File: src/rtl/block_assembler.sv
// Drains bytes from a first-word-fall-through FIFO and packs them big-endian into
// fixed-size blocks; a flush completes the trailing partial block with PKCS#7 padding.
module block_assembler #(
    parameter int BLOCK_BYTES = 16,
    parameter int CNT_W       = 5
) (
    input  logic                     clk,
    input  logic                     n_rst,
    input  logic                     fifo_empty,
    input  logic [7:0]               fifo_r_data,
    output logic                     fifo_r_enable,
    input  logic                     flush,
    input  logic                     block_ready,
    output logic [8*BLOCK_BYTES-1:0] block_data,
    output logic                     block_valid,
    output logic                     block_padded,
    output logic                     busy
);

    typedef enum logic [1:0] {
        FILL = 2'd0,
        PAD  = 2'd1,
        HOLD = 2'd2
    } state_t;

    localparam logic [CNT_W-1:0] LAST_SLOT = CNT_W'(BLOCK_BYTES - 1);

    state_t           state_q, state_d;
    logic [CNT_W-1:0] cnt_q, cnt_d;
    logic [7:0]       pad_val_q, pad_val_d;
    logic             flush_pending_q, flush_pending_d;
    logic             padded_q, padded_d;

    logic             pop;
    logic             wr_en;
    logic [7:0]       wr_byte;
    logic             clear;

    logic [7:0]       byte_q [BLOCK_BYTES];

    always_ff @(posedge clk or negedge n_rst) begin
        if (!n_rst) begin
            state_q         <= FILL;
            cnt_q           <= '0;
            pad_val_q       <= '0;
            flush_pending_q <= 1'b0;
            padded_q        <= 1'b0;
        end else begin
            state_q         <= state_d;
            cnt_q           <= cnt_d;
            pad_val_q       <= pad_val_d;
            flush_pending_q <= flush_pending_d;
            padded_q        <= padded_d;
        end
    end

    always_comb begin
        state_d         = state_q;
        cnt_d           = cnt_q;
        pad_val_d       = pad_val_q;
        flush_pending_d = flush_pending_q | flush;
        padded_d        = padded_q;
        pop             = 1'b0;
        wr_en           = 1'b0;
        wr_byte         = fifo_r_data;
        clear           = 1'b0;

        case (state_q)
            FILL: begin
                pop = ~fifo_empty;
                if (pop) begin
                    wr_en = 1'b1;
                    cnt_d = cnt_q + 1'b1;
                    if (cnt_q == LAST_SLOT) begin
                        state_d  = HOLD;
                        padded_d = 1'b0;
                    end
                end else if (flush_pending_q) begin
                    // A flush arriving right now is kept pending for later bytes.
                    flush_pending_d = flush;
                    if (cnt_q != '0) begin
                        pad_val_d = 8'(BLOCK_BYTES) - 8'(cnt_q);
                        state_d   = PAD;
                    end
                end
            end
            PAD: begin
                wr_en   = 1'b1;
                wr_byte = pad_val_q;
                cnt_d   = cnt_q + 1'b1;
                if (cnt_q == LAST_SLOT) begin
                    state_d  = HOLD;
                    padded_d = 1'b1;
                end
            end
            HOLD: begin
                if (block_ready) begin
                    clear    = 1'b1;
                    cnt_d    = '0;
                    padded_d = 1'b0;
                    state_d  = FILL;
                end
            end
            default: begin
                state_d = FILL;
            end
        endcase
    end

    // Slot 0 lands in the most significant byte of the block.
    generate
        for (genvar gi = 0; gi < BLOCK_BYTES; gi++) begin : g_slot
            always_ff @(posedge clk or negedge n_rst) begin
                if (!n_rst) begin
                    byte_q[gi] <= '0;
                end else if (clear) begin
                    byte_q[gi] <= '0;
                end else if (wr_en && (cnt_q == CNT_W'(gi))) begin
                    byte_q[gi] <= wr_byte;
                end
            end
            assign block_data[8*(BLOCK_BYTES-1-gi) +: 8] = byte_q[gi];
        end
    endgenerate

    // Gated by reset so nothing is popped while the block is held in reset.
    assign fifo_r_enable = pop & n_rst;
    assign block_valid   = (state_q == HOLD);
    assign block_padded  = padded_q;
    assign busy          = (state_q != FILL) | (cnt_q != '0);

endmodule

File: config.mk
export PLATFORM = ihp-sg13g2
export DESIGN_NAME = block_assembler
export DESIGN_NICKNAME = d
export VERILOG_FILES = /design/src/rtl/block_assembler.sv
export SDC_FILE = /design/constraint.sdc
export NUM_CORES = 1
export LEC_CHECK = 0
export ABC_AREA = 1
export BUFFER_PORTS_ARGS = -buffer_cell sg13g2_buf_2
export CAP_MARGIN = 20
export CORE_ASPECT_RATIO = 1.75
export CORE_MARGIN = 20
export CORE_UTILIZATION = 38
export CTS_BUF_LIST = sg13g2_buf_4
export CTS_CLUSTER_DIAMETER = 60
export DETAILED_ROUTE_END_ITERATION = 7
export SYNTH_ARGS = -nofsm -noshare
export SYNTH_HDL_FRONTEND = slang
export SYNTH_SLANG_ARGS = --single-unit
File: constraint.sdc
create_clock -name clk -period 2.51 [get_ports clk]
set_input_delay 0.251 -clock clk [delete_from_list [all_inputs] [get_ports clk]]
set_output_delay 0.251 -clock clk [all_outputs]
set_load 0.03 [all_outputs]
## Word-level counts from Yosys, hierarchy flattened

Cells that the tools add are included.

- Logic and storage cells: 146
- Input port bits: 13
- Register bits after elaboration: 145

- Reductions and logical operators: 41
- Add/subtract/negate cells: 2
- Multiplexer cells: 55
- Bitwise operators: 4
- Equal/unequal tests: 23

Operator list:

| operator | number |
|---|---|
| 8-bit two-way mux | 33 |
| 5-bit by 4-bit == test with 1-bit output, second input constant | 8 |
| 2-bit nonzero test | 17 |
| 5-bit by 3-bit == test with 1-bit output, second input constant | 4 |
| 1-bit logical AND | 16 |
| 5-bit one-hot mux with 3 select lines | 1 |
| 1-bit two-way mux | 11 |
| 5-bit by 2-bit == test with 1-bit output, second input constant | 2 |
| 2-bit two-way mux | 5 |
| 5-bit two-way mux | 2 |
| 2-bit inequality test, second input constant | 4 |
| 3-bit inequality test, second input constant | 2 |
| 2-bit one-hot mux with 3 select lines | 1 |
| 3-bit AND reduction | 2 |
| 5-bit by 5-bit subtractor with 6-bit output, first input constant | 1 |
| 5-bit by 1-bit adder with 5-bit output, second input constant | 1 |
| 5-bit by 1-bit == test with 1-bit output, second input constant | 1 |
| 5-bit logical NOT | 1 |
| 5-bit AND reduction | 1 |
| 5-bit nonzero test | 1 |
| 4-bit AND reduction | 1 |
| 1-bit one-hot mux with 3 select lines | 1 |
| 3-bit nonzero test | 1 |
| 2-bit by 1-bit == test with 1-bit output, second input constant | 1 |
| 6 further kinds | 7 |

## Logic depth before layout (Yosys ltp)

Gate-level depths: netlist of the first run.

- Word-level depth: 5
- Mapped depth: 10
- Gate-level depth less buffers: 8

## Worst setup path after synthesis of the first run

Ideal clock, no wire load.

- Path type: reg-to-reg
- Start: reg state_q[1]
- End: reg byte_q (netlist bit block_data[111])
- Cell stages (with the launch flop): 9
- Path buffers: 3
- Data required time: 2.390 ns
- Clock period less this slack: 1.082 ns
- Arrival: 0.962 ns
- Path slack: 1.428 ns
- Cell sequence: dfrbpq_1 -> inv_2 -> nor2_2 -> nand2_2 -> buf_8 -> buf_4 -> buf_2 -> nand3_1 -> nand2_1

- Elaborated cells on any way between the ends: 10
- Those cells by class: eq/ne (2); mux (5); reduce/logical (3)

RTL lines:

| what | RTL line | text |
|---|---|---|
| start, declared | 28 | `state_t state_q, state_d;` |
| start signal, assigned | 49 | `state_q <= state_d;` |
| 2-bit == test (*) | n/a |  |
| named net block_valid | 15 | `output logic block_valid,` |
| 1-bit two-way mux (*) | 68 | `case (state_q)` |
| 8-bit two-way mux / 2-bit nonzero test (equally long branches) | n/a |  |
| end signal, assigned by index | 119 | `byte_q[gi] <= wr_byte;` |
| end, declared | 39 | `logic [7:0] byte_q [BLOCK_BYTES];` |

The timed path passes the listed nets; every way through them passes the cells marked *. The select of a mux whose other input is x is not followed.
A chain may end at the register's enable or synchronous reset.

## Final worst setup path of the first run

- Start: reg state_q[1]
- End: reg byte_q (netlist bit block_data[91])

- Longest elaborated chain between the ends: 4
- Elaborated cells on any way between the ends: 10
- Those cells by class: eq/ne (2); mux (5); reduce/logical (3)

Ends and longest elaborated chain:

| what | RTL line | text |
|---|---|---|
| 2-bit by 1-bit == test with 1-bit output / 2-bit logical NOT (equally long branches) | 68 |  |
| 1-bit one-hot mux with 2 select lines / 8-bit two-way mux (equally long branches) | 68 |  |
| 1-bit logical AND / 8-bit two-way mux (equally long branches) | 118 | `end else if (wr_en && (cnt_q == CNT_W'(gi))) begin` |
| 2-bit nonzero test (no source line) / 8-bit two-way mux (equally long branches) | n/a |  |

Several ways; a longest one is shown, not always the timed one. The select of a mux whose other input is x is not followed.

==> implementation parameters, run 1 <==
Parameter                              Value

Status
  Status ... finished with violations
  Violated checks ... max-fanout violations

Place
  Number of buffer cells added on primary ports ... 144
  HPWL reported at the end of detailed placement ... 21.3 mm
  Final estimated routing congestion in global placement ... 0.525
  Number of instances in the placed design ... 902
  Cell Area, Placed ... 13200 µm²

Power
  Combinational Power Share ... 0.338
  Leakage ... 1120 nW
  Proportion of power drawn by flip-flops and latches ... 0.517
  Internal Pwr Total ... 6.12 mW
  Clock group share of total power ... 0.146
  Peak supply drop ... 9060 µV
  Areal power density over the cells ... 661 nW/µm²
  Switching share of power ... 0.341
  Switching power ... 3.16 mW

Clock tree
  CTS root buffer ... sg13g2_buf_4
  TritonCTS buffer count ... 49
  Clock transition at the register clock pins on the worst setup and hold paths after CTS ... 0.04 ns
  TritonCTS clock tree ... built
  Number of cells upsized or downsized after cts ... 0
  Clock insertion delay at the later pin of the skew report ... 0.39 ns
  Sink Count ... 143
  # H-tree levels ... 5
  Max Buffers Root-to-Sink ... 3

STA
  Summed negative setup slack over all endpoints ... 0 ns
  Top achievable clock speed ... 622 MHz
  Number of max-fanout violations in the final report ... 1
  Share of the clock period used by the worst path ... 0.640
  Max-slew headroom at the worst pin ... 0.781
  Clock period minus worst slack ... 1.61 ns
  Post-route clock skew ... 0.0115 ns
  Setup repair after global routing missed its margin ... no
  Worst Tran Pin Value ... 0.549 ns
  Setup Viol. Count Final ... 0
  Slew Limit Fails ... 0
  Final hold viol count ... 0

Routing
  DR vias/cell ... 5.79
  Wire length the detailed router placed on Metal2 ... 15.0 mm
  Routed wl Metal3 ... 12.7 mm
  Number of nets still failing antenna checks after routing ... 0
  DRC violation count after routing ... 0
  First-pass detailed-route iteration total ... 4
  Final wirelength ... 28.1 mm
  Metal4 Routed Length ... 338 µm
  First DRT Iteration DRCs ... 268
  Avg WL per Cell ... 29.0 µm
  Vias ... 5606

Floorplan
  Area of the die ... 48200 µm²
  Initial standard-cell utilization of the core ... 0.389
  CORE AREA ... 31000 µm²
  Width of the die ... 175 µm
  Number of primary I/O pins ... 145
  Die Ht ... 276 µm
  Num tapcells ... 0
  FP Rows ... 61

Hold path
  Path type of the worst min-delay path ... in2async

Finish
  Post-route insts no fill ... 968
  Layout cell share with drive strength beyond 1 ... 0.242
  # nets final ... 968
  Antenna Cells ... 0
  Synthesis-to-finish area growth ... 16.4%
  Leading cell type in the layout, fill and taps excluded ... sg13g2_nand2_1
  Final standard cell utilization of the core ... 0.453
  Most frequent cells in the layout ... 281 x sg13g2_nand2_1, 144 x sg13g2_buf_2, 143 x sg13g2_dfrbpq_1
  Post-route cell area ... 14000 µm²

Yosys
  Proportion of synthesized chip area in sequential cells ... 0.581
  Cell type contributing the most total cell area after synthesis ... sg13g2_dfrbpq_1
  Number of synthesized register bits ... 143
  Post-Synthesis Cell Area ... 12100 µm²
  Post-Synthesis Net Count ... 734
  Netlist cell types ... 21
  Average instance area after synthesis ... 16.7 µm²
  Gate Count Post-Synth ... 721
  Synthesis warning total ... 1
  Cell types occupying the most area after synthesis ... sg13g2_dfrbpq_1 58%, sg13g2_nand2_1 17%, sg13g2_nand3_1 9.3%
  Fraction of synthesized cell area taken by the top area cell type ... 0.581

Global route
  Via count of the first global-routing pass ... 5765
  Largest net degree at the start of global routing ... 17
  Gr usage total ... 0.0786
  Total gr overflow ... 0
  Initial antenna violation count ... 0
  Global-route wire length before repair ... 42.2 mm

Worst setup path
  Required time at the worst-slack endpoint ... 2.77 ns
  CP Capture Type ... register
  Max FO, Critical Path ... 8
  Arrival @ worst endpoint ... 1.86 ns
  Setup CP Type ... reg2reg
  Kind of start point of the critical path ... register
  Path depth of the worst reg2reg path ... 10

Job
  Max-Cap Viols ... 0
[worst max-delay path, cell delays in order (launching register included)]
cell	delay, ns
sg13g2_dfrbpq_1	0.23
sg13g2_inv_2	0.06
sg13g2_nor2_2	0.05
sg13g2_nand2_2	0.07
sg13g2_buf_1	0.21
sg13g2_buf_1	0.17
sg13g2_buf_1	0.15
sg13g2_buf_1	0.21
sg13g2_nand2_2	0.18
sg13g2_nand2_1	0.09
sg13g2_nand2_1	0.06
[layout make-up]
class                           instances  area [µm²]
Multi-Input combinational cell        492        4070
Inverter                               38         221
Timing Repair Buffer                  231        1960
Fill cell                            1908       16900
Sequential cell                       143        7010
Clock inverter                         15        81.6
Clock buffer                           49         711
[state kept, by name, summed over array words and instances, names as in the netlist]
| register | flops |
|---|---|
| block_data | 128 |
| block_padded | 1 |
| cnt_q | 5 |
| flush_pending_q | 1 |
| pad_val_q | 6 |
| state_q | 2 |
[power groups by stage]
stage | clock network [mW] | logic [mW] | registers [mW]
5_1_grt | 1.48 | 3.46 | 4.87
2_1_floorplan | 0 | 1.40 | 5.49
3_3_place_gp | 0 | 3.16 | 4.84
6_report | 1.35 | 3.14 | 4.80
3_5_place_dp | 0 | 3.19 | 4.84
4_1_cts | 1.36 | 3.20 | 4.81
[routing by layer]
| layer | vias up | track usage | share of wire |
|---|---|---|---|
| Metal5 | - | 0 | 0 |
| Metal4 | 0 | 0 | 0.012 |
| Metal3 | 68 | 0.123 | 0.45 |
| Metal2 | 2625 | 0.200 | 0.53 |
| Metal1 | 2913 | - | - |
[per-stage QoR]
stage                     hold slack (ns)  worst slack (ns)  power, mW
after global placement              0.276             0.945       8.00
after detailed placement            0.282             0.905       8.02
after global routing                0.137             0.770       9.81
after CTS                         0.00912             0.903       9.37
after floorplan                     0.267              1.43       6.90
final                               0.161             0.903       9.28
[cell families (layout without fill, tap and decap cells)]
family,Yosys count,count (layout),synth area share
AND/OR/NAND/NOR,462,462,0.312
flip-flops,143,143,0.581
AO/OA/AOI/OAI,29,29,0.0244
buffers and inverters,86,333,0.0820
XOR/XNOR,1,1,0.00120
[worst paths after layout]
| kind | from | end | slack, ns |
|---|---|---|---|
| setup / recovery | state_q[1]$_DFFE_PN0P_ | block_data[91]$_DFFE_PN0P_ | 0.90 |
| hold / removal | n_rst | state_q[1]$_DFFE_PN0P_ | 0.16 |
| setup reg to reg | state_q[1]$_DFFE_PN0P_ | block_data[91]$_DFFE_PN0P_ | 0.90 |
| hold reg to reg | block_padded$_DFFE_PN0P_ | block_padded$_DFFE_PN0P_ | 0.29 |
| max in group asynchronous | n_rst | block_data[96]$_DFFE_PN0P_ | 1.64 |
| min in group clk | fifo_empty | state_q[0]$_DFFE_PN0P_ | 0.22 |
[timing repair]
| action | in CTS | in global routing |
|---|---|---|
| hold endpoints to repair | 0 | 2 |
| hold buffers | 0 | 2 |
| setup buffers | 0 | 0 |
[synth_stat cells (all sizes together)]
library cell and n:
buf 48, xnor2 1, nand2 305, a21oi 8, nand3 123, a21o 1
nor2 15, o21ai 20, dfrbpq 143, nand4 15, inv 38, nor3 4
No activity file was read; power rests on OpenSTA's default activity.
==> run 2: changes to the inputs <==
==> constraint.sdc (replaced) <==
create_clock -name clk -period 1.3 [get_ports clk]
set_input_delay 0.13 -clock clk [delete_from_list [all_inputs] [get_ports clk]]
set_output_delay 0.13 -clock clk [all_outputs]
set_load 0.03 [all_outputs]
==> run 2 against run 1 <==
Compared with the run above:
- the run still ends with max-fanout violations unresolved
- design area is 4.6% higher
- non-clock buffer count is 48 higher
- combinational power is 110% higher
- largest cell class unchanged
- highest routed layer unchanged
- sequential cell count stayed put
- die area stayed put
- hold slack worse by 0.080 ns
- utilization is 2.1 points higher
- largest power group unchanged
- clock skew is 0.0046 ns higher
==> implementation parameters, run 2 (synthesis results as in run 1) <==
Parameter                              Value

Clock tree
  # H-tree levels ... 5 (unchanged)
  Clock insertion delay at the later pin of the skew report ... 0.39 ns (about the same)
  TritonCTS clock tree ... built
  TritonCTS buffer count ... 49 (unchanged)
  CTS root buffer ... sg13g2_buf_4
  Clock transition at the register clock pins on the worst setup and hold paths after CTS ... 0.04 ns (about the same)
  Sink Count ... 143 (unchanged)
  Max Buffers Root-to-Sink ... 3 (unchanged)

Worst setup path
  Worst setup path startpoint ... cnt_q[3]$_DFFE_PN0P_
  Setup CP Type ... reg2out
  Longest individual stage delay on the worst path ... 0.22 ns (about the same)
  CP Capture Type ... primary output
  Slowest stage cell, crit path ... sg13g2_dfrbpq_2
  Top cell by count, worst path ... sg13g2_nor2_2
  Path depth of the worst reg2reg path ... 8 (-2)
  Kind of start point of the critical path ... register
  Count of buffer and inverter cells on the critical path ... 1 (-4)
  Launch instance of the worst register-to-register path ... state_q[0]$_DFFE_PN0P_
  Max FO, Critical Path ... 6 (-2)
  Arrival @ worst endpoint ... 1.08 ns (-0.78 ns)
  Critical path depth in cells ... 5 (-5)
  Required time at the worst-slack endpoint ... 1.17 ns (-1.60 ns)
  Worst path top cell family by delay ... simple AND/OR/NAND/NOR gates
  Cell Chain, Critical Path ... nor2_2 -> nand2_2 -> nor2_2 -> nand3_1 -> buf_4

Floorplan
  Area of the die ... 48200 µm² (unchanged)
  Num tapcells ... 0 (unchanged)
  FP Rows ... 61 (unchanged)
  Die Ht ... 276 µm (unchanged)
  Initial standard-cell utilization of the core ... 0.389 (unchanged)
  Width of the die ... 175 µm (unchanged)
  CORE AREA ... 31000 µm² (unchanged)
  Number of primary I/O pins ... 145 (unchanged)

Power
  Areal power density over the cells ... 1250 nW/µm² (+89%)
  Peak supply drop ... 13200 µV (+46%)
  Leakage ... 1090 nW (-2.9%)

STA
  Worst Tran Pin Value ... 0.305 ns (-0.244 ns)
  Final hold viol count ... 0 (unchanged)
  Setup Viol. Count Final ... 0 (unchanged)
  Post-route clock skew ... 0.0161 ns (+0.00460 ns)
  Clock period minus worst slack ... 1.21 ns
  Top achievable clock speed ... 824 MHz
  Slew Limit Fails ... 0 (unchanged)
  Share of the clock period used by the worst path ... 0.934
  Number of max-fanout violations in the final report ... 1 (unchanged)
  Max-slew headroom at the worst pin ... 0.878 (+0.0974)
  Setup repair after global routing missed its margin ... no
  Hold_ws ... 0.0810 ns (-0.0799 ns)

Global route
  Gr usage total ... 0.0793 (+0.000691)
  Initial antenna violation count ... 0 (unchanged)
  Via count of the first global-routing pass ... 5829 (+1.1%)
  Largest net degree at the start of global routing ... 17 (unchanged)
  Global-route wire length before repair ... 42.7 mm (+1.1%)
  Total gr overflow ... 0 (unchanged)

Routing
  First DRT Iteration DRCs ... 307 (+15%)
  Number of nets still failing antenna checks after routing ... 0 (unchanged)
  First-pass detailed-route iteration total ... 5 (+1)
  DRC violation count after routing ... 0 (unchanged)
  Avg WL per Cell ... 28.0 µm (-3.4%)
  DR vias/cell ... 5.61 (-3.1%)
  Vias ... 5701 (+1.7%)
  Final wirelength ... 28.5 mm (+1.4%)

Finish
  Reg area ... 7010 µm² (+0.10%)
  Antenna Cells ... 0 (unchanged)
  Layout fillers ... 1898 (-0.52%)
  Layout cell share with drive strength beyond 1 ... 0.284 (+0.0427)
  # nets final ... 1016 (+5.0%)
  Synthesis-to-finish area growth ... 21.8%
  Flip-flop count of the largest register, all copies and words added ... 128 (unchanged)
  Leading cell type in the layout, fill and taps excluded ... sg13g2_nand2_1
  Post-route insts no fill ... 1016 (+5.0%)
  Final standard cell utilization of the core ... 0.474 (+0.0209)
  Multi-input gate area in the final layout ... 4070 µm² (+0.18%)
  Most frequent cells in the layout ... 279 x sg13g2_nand2_1, 172 x sg13g2_buf_2, 139 x sg13g2_dfrbpq_1

Place
  Number of instances in the placed design ... 941 (+4.3%)
  Final estimated routing congestion in global placement ... 0.526 (+0.27%)
  Number of buffer cells added on primary ports ... 144 (unchanged)
  HPWL reported at the end of detailed placement ... 21.6 mm (+1.7%)

Hold path
  Path type of the worst min-delay path ... in2reg
  Hold Path Cell Cnt ... 5
  Worst hold path startpoint ... fifo_empty

Job
  Max-Cap Viols ... 0 (unchanged)

Status
  Violated checks ... max-fanout violations
  Status ... finished with violations
[run 2: cell count changes in the layout (fill, tap and decap cells not counted), sizes merged]
cell and delta:
dlygate4sd3 +1, buf +47
[run 2: routing by layer]
metal	wire, µm	part of all wire	track usage	up-vias
Metal5	0	0	0	-
Metal4	560	0.020	0	0
Metal3	12800	0.45	0.124	89
Metal2	15100	0.53	0.202	2591
Metal1	-	-	-	3021
[run 2: final timing paths]
check	to	slack, ns
max in group asynchronous	block_data[34]$_DFFE_PN0P_	0.43
min in group asynchronous	block_padded$_DFFE_PN0P_	0.35
setup / recovery	busy	0.09
hold / removal	pad_val_q[6]$_DFFE_PN0P_	0.08
setup reg to reg	block_data[52]$_DFFE_PN0P_	0.09
hold reg to reg	block_data[7]$_DFFE_PN0P_	0.29
[run 2: through the flow]
step	power [mW]	setup TNS, ns	setup WS, ns	area [µm²]
detailed placement	15.9	-0.219	-0.0456	13700
global placement	15.8	-0.125	-0.0293	13700
finish	18.4	0	0.0857	14700
global route	19.5	0	0.00163	14700
floorplan	13.3	0	0.218	12100
CTS	18.5	0	0.00967	14600
[run 2: worst register-to-register path: stages, from the launching register on]
cell and delay (ns):
sg13g2_dfrbpq_1 0.24, sg13g2_inv_4 0.05, sg13g2_a21oi_2 0.13, sg13g2_buf_2 0.15, sg13g2_nand4_1 0.15, sg13g2_buf_2 0.16
sg13g2_buf_1 0.11, sg13g2_nand3_1 0.05, sg13g2_nand2_1 0.06
[run 2: power breakdown]
part	internal (mW)	switching [mW]
Clock	1.41	1.21
Combinational	2.28	4.25
Sequential	8.55	0.704
[run 2: layout make-up]
class	count	share of cell area
Clock inverter	15	0.00556
Timing Repair Buffer	279	0.176
Sequential cell	143	0.477
Multi-Input combinational cell	492	0.277
Inverter	38	0.0151
Clock buffer	49	0.0484
[run 2: repair_timing]
item                       CTS  global route
hold endpoints to repair     4             0
pin swaps                    2             2
hold buffers                 3             0
setup endpoints to repair   10            59
gates resized for setup      1            14
cloned                       0             0
setup buffers                5             3
==> run 3: changes to the inputs <==
--- a/config.mk
+++ b/config.mk
@@ -9,11 +9,11 @@
 export BUFFER_PORTS_ARGS = -buffer_cell sg13g2_buf_2
 export CAP_MARGIN = 20
 export CORE_ASPECT_RATIO = 1.75
-export CORE_MARGIN = 20
-export CORE_UTILIZATION = 38
-export CTS_BUF_LIST = sg13g2_buf_4
+export CORE_MARGIN = 17
+export CORE_UTILIZATION = 45
 export CTS_CLUSTER_DIAMETER = 60
 export DETAILED_ROUTE_END_ITERATION = 7
+export PLACE_DENSITY = 0.71
 export SYNTH_ARGS = -nofsm -noshare
 export SYNTH_HDL_FRONTEND = slang
 export SYNTH_SLANG_ARGS = --single-unit
==> run 3 against run 2 <==
Compared with the run above:
- the run still ends with max-fanout violations unresolved
- critical endpoint is now block_data[27]$_DFFE_PN0P_
- highest routed layer unchanged
- sequential cell count unchanged
- hold slack better by 0.025 ns
- critical path depth up 4
- first-iteration DRC count up 6.2%
- utilization up 12 points
- power up 15%
- count of clock-buffer cells in the layout unchanged
- die area down 18%
- via count up 1.5%
- wire length down 4.3%
- design area up 4.8%
- final cell count down 0.30%
==> implementation parameters, run 3 (synthesis results as in run 1) <==
Parameter                              Value

Power
  Peak supply drop ... 26900 µV (+100%)
  Clock group share of total power ... 0.251 (+0.109)
  Proportion of power drawn by flip-flops and latches ... 0.440 (-0.063)
  Combinational Power Share ... 0.309 (-0.046)
  Leakage ... 783 nW (-28%)
  Areal power density over the cells ... 1370 nW/µm² (+9.3%)
  Switching power ... 6.54 mW (+6.1%)
  Internal Pwr Total ... 14.5 mW (+19%)
  Switching share of power ... 0.310 (-0.0245)
  Power, Total ... 21.1 mW (+15%)

Clock tree
  Sink Count ... 143 (unchanged)
  Clock transition at the register clock pins on the worst setup and hold paths after CTS ... 0.02 ns (-0.02 ns)
  TritonCTS clock tree ... built
  # H-tree levels ... 5 (unchanged)
  CTS root buffer ... sg13g2_buf_8
  Clock insertion delay at the later pin of the skew report ... 0.36 ns (-0.03 ns)
  Max Buffers Root-to-Sink ... 3 (unchanged)
  TritonCTS buffer count ... 49 (unchanged)

Global route
  Via count of the first global-routing pass ... 5830 (+0.017%)
  Gr usage total ... 0.0923 (+0.0130)
  Initial antenna violation count ... 0 (unchanged)
  Largest net degree at the start of global routing ... 17 (unchanged)
  Global-route wire length before repair ... 41.0 mm (-3.8%)
  Total gr overflow ... 0 (unchanged)

Worst setup path
  Cell Chain, Critical Path ... nor2_2 -> buf_1 -> buf_1 -> buf_1 -> nand4_1 -> buf_1 -> nand2_2 -> nand2_1 -> nand2_1
  Launch instance of the worst register-to-register path ... cnt_q[0]$_DFFE_PN0P_
  Path depth of the worst reg2reg path ... 9 (+1)
  Kind of start point of the critical path ... register
  Max FO, Critical Path ... 7 (+1)
  CP Capture Type ... register
  Setup CP Type ... reg2reg
  Required time at the worst-slack endpoint ... 1.54 ns (+0.37 ns)
  Reg2Reg Capture Point ... block_data[27]$_DFFE_PN0P_
  Slowest stage cell, crit path ... sg13g2_nand4_1
  Longest individual stage delay on the worst path ... 0.22 ns (about the same)
  Critical path depth in cells ... 9 (+4)
  Worst reg2reg setup slack ... 0.08 ns (about the same)
  Worst path top cell family by delay ... simple AND/OR/NAND/NOR gates
  Top cell by count, worst path ... sg13g2_buf_1
  Arrival @ worst endpoint ... 1.46 ns (+0.38 ns)
  Count of buffer and inverter cells on the critical path ... 4 (+3)

Finish
  Leading cell type in the layout, fill and taps excluded ... sg13g2_nand2_1
  Synthesis-to-finish area growth ... 27.6%
  Flip-flop count of the largest register, all copies and words added ... 128 (unchanged)
  Layout cell share with drive strength beyond 1 ... 0.274 (-0.0100)
  Layout fillers ... 1378 (-27%)
  Most frequent cells in the layout ... 281 x sg13g2_nand2_1, 165 x sg13g2_buf_2, 139 x sg13g2_dfrbpq_1
  # nets final ... 1013 (-0.30%)
  Antenna Cells ... 0 (unchanged)

Job
  Max-Cap Viols ... 0 (unchanged)

STA
  Number of max-fanout violations in the final report ... 1 (unchanged)
  Final hold viol count ... 0 (unchanged)
  Slew Limit Fails ... 0 (unchanged)
  Clock period minus worst slack ... 1.22 ns (+0.00146 ns)
  Post-route clock skew ... 0.00615 ns (-0.00996 ns)
  Setup Viol. Count Final ... 0 (unchanged)
  Share of the clock period used by the worst path ... 0.935 (+0.00112)
  Top achievable clock speed ... 823 MHz (-0.12%)
  Max-slew headroom at the worst pin ... 0.880 (+0.00164)
  Worst Tran Pin Value ... 0.301 ns (-0.00412 ns)
  Hold_ws ... 0.106 ns (+0.0247 ns)

Hold path
  Worst hold path startpoint ... fifo_empty
  Path type of the worst min-delay path ... in2reg
  Hold Path Cell Cnt ... 5 (unchanged)
  Endpoint with the worst hold slack ... state_q[0]$_DFFE_PN0P_

Routing
  First DRT Iteration DRCs ... 326 (+6.2%)
  DR vias/cell ... 5.71 (+1.8%)
  Final wirelength ... 27.3 mm (-4.3%)
  First-pass detailed-route iteration total ... 4 (-1)
  Metal4 Routed Length ... 1.09 mm (+94%)
  Routed wl Metal3 ... 11.7 mm (-8.2%)
  Vias ... 5787 (+1.5%)
  Wire length the detailed router placed on Metal2 ... 14.4 mm (-4.6%)
  Avg WL per Cell ... 26.9 µm (-4.0%)
  DRC violation count after routing ... 0 (unchanged)
  Number of nets still failing antenna checks after routing ... 0 (unchanged)

Floorplan
  Die Ht ... 251 µm (-9.1%)
  Width of the die ... 158 µm (-9.7%)
  CORE AREA ... 26100 µm² (-16%)
  FP Rows ... 56 (-8.2%)
  Number of primary I/O pins ... 145 (unchanged)
  Initial standard-cell utilization of the core ... 0.462 (+0.0727)
  Area of the die ... 39500 µm² (-18%)
  Num tapcells ... 0 (unchanged)

Place
  HPWL reported at the end of detailed placement ... 20.7 mm (-4.3%)
  Final estimated routing congestion in global placement ... 0.535 (+1.7%)
  Number of buffer cells added on primary ports ... 144 (unchanged)

Status
  Status ... finished with violations
  Violated checks ... max-fanout violations
==> run 3: cell types whose count changed in the layout (fill, tap and decap cells not counted), sizes merged <==
| cell | change |
|---|---|
| buf | -2 |
| dlygate4sd3 | -1 |
==> run 3: layer usage <==
metal   vias up  share of wire  track usage
Metal4        0          0.040      0.00247
Metal2     2615           0.53        0.236
Metal5        -              0            0
Metal1     3014              -            -
Metal3      158           0.43        0.140
==> run 3: worst max-delay path by stage <==
stage,from,to,slack (ns)
2_1_floorplan,state_q[1]$_DFFE_PN0P_,block_data[111]$_DFFE_PN0P_,0.22
3_3_place_gp,state_q[1]$_DFFE_PN0P_,block_data[96]$_DFFE_PN0P_,0.02
3_5_place_dp,state_q[1]$_DFFE_PN0P_,block_data[98]$_DFFE_PN0P_,0.0002
4_1_cts,cnt_q[0]$_DFFE_PN0P_,busy,-0.008
5_1_grt,cnt_q[0]$_DFFE_PN0P_,busy,-0.007
6_report,cnt_q[0]$_DFFE_PN0P_,block_data[27]$_DFFE_PN0P_,0.08
==> run 3: worst min-delay path, stage by stage <==
cell,delay [ns]
sg13g2_buf_2,0.07
sg13g2_inv_1,0.04
sg13g2_nor3_1,0.06
sg13g2_nand2_1,0.07
sg13g2_nand2_1,0.05
==> run 3: area by class of cell <==
| type | count | area, µm² | share of cell area |
|---|---|---|---|
| Clock buffer | 49 | 1500 | 0.0977 |
| Clock inverter | 15 | 81.6 | 0.00531 |
| Inverter | 38 | 221 | 0.0144 |
| Multi-Input combinational cell | 492 | 4070 | 0.264 |
| Sequential cell | 143 | 7010 | 0.456 |
| Timing Repair Buffer | 276 | 2500 | 0.163 |
==> run 3: metrics by stage <==
step	util	setup TNS [ns]	area, µm²	instances	worst slack, ns
final	0.589	0	15400	1013	0.0843
after global routing	0.589	-0.00717	15400	1013	-0.00717
after CTS	0.584	-0.00831	15200	1001	-0.00831
after detailed placement	0.521	0	13600	933	0.000227
after global placement	0.521	0	13600	933	0.0155
after floorplan	-	0	12100	721	0.218
==> run 3: timing repair <==
item                                    CTS  global route
resized for setup                         1            13
endpoints found under the hold margin     2             0
endpoints found under the setup margin    6            95
setup buffers                             2            12
pin swaps                                 2             3
hold buffers                              2             0
==> run 3: power groups by stage <==
stage               clock [mW]  sequential (mW)  combinational [mW]
global placement             0             9.30                6.37
finish                    5.29             9.27                6.52
CTS                       5.31             9.27                6.49
detailed placement           0             9.30                6.44
global route              5.52             9.42                7.12
floorplan                    0             10.6                2.71
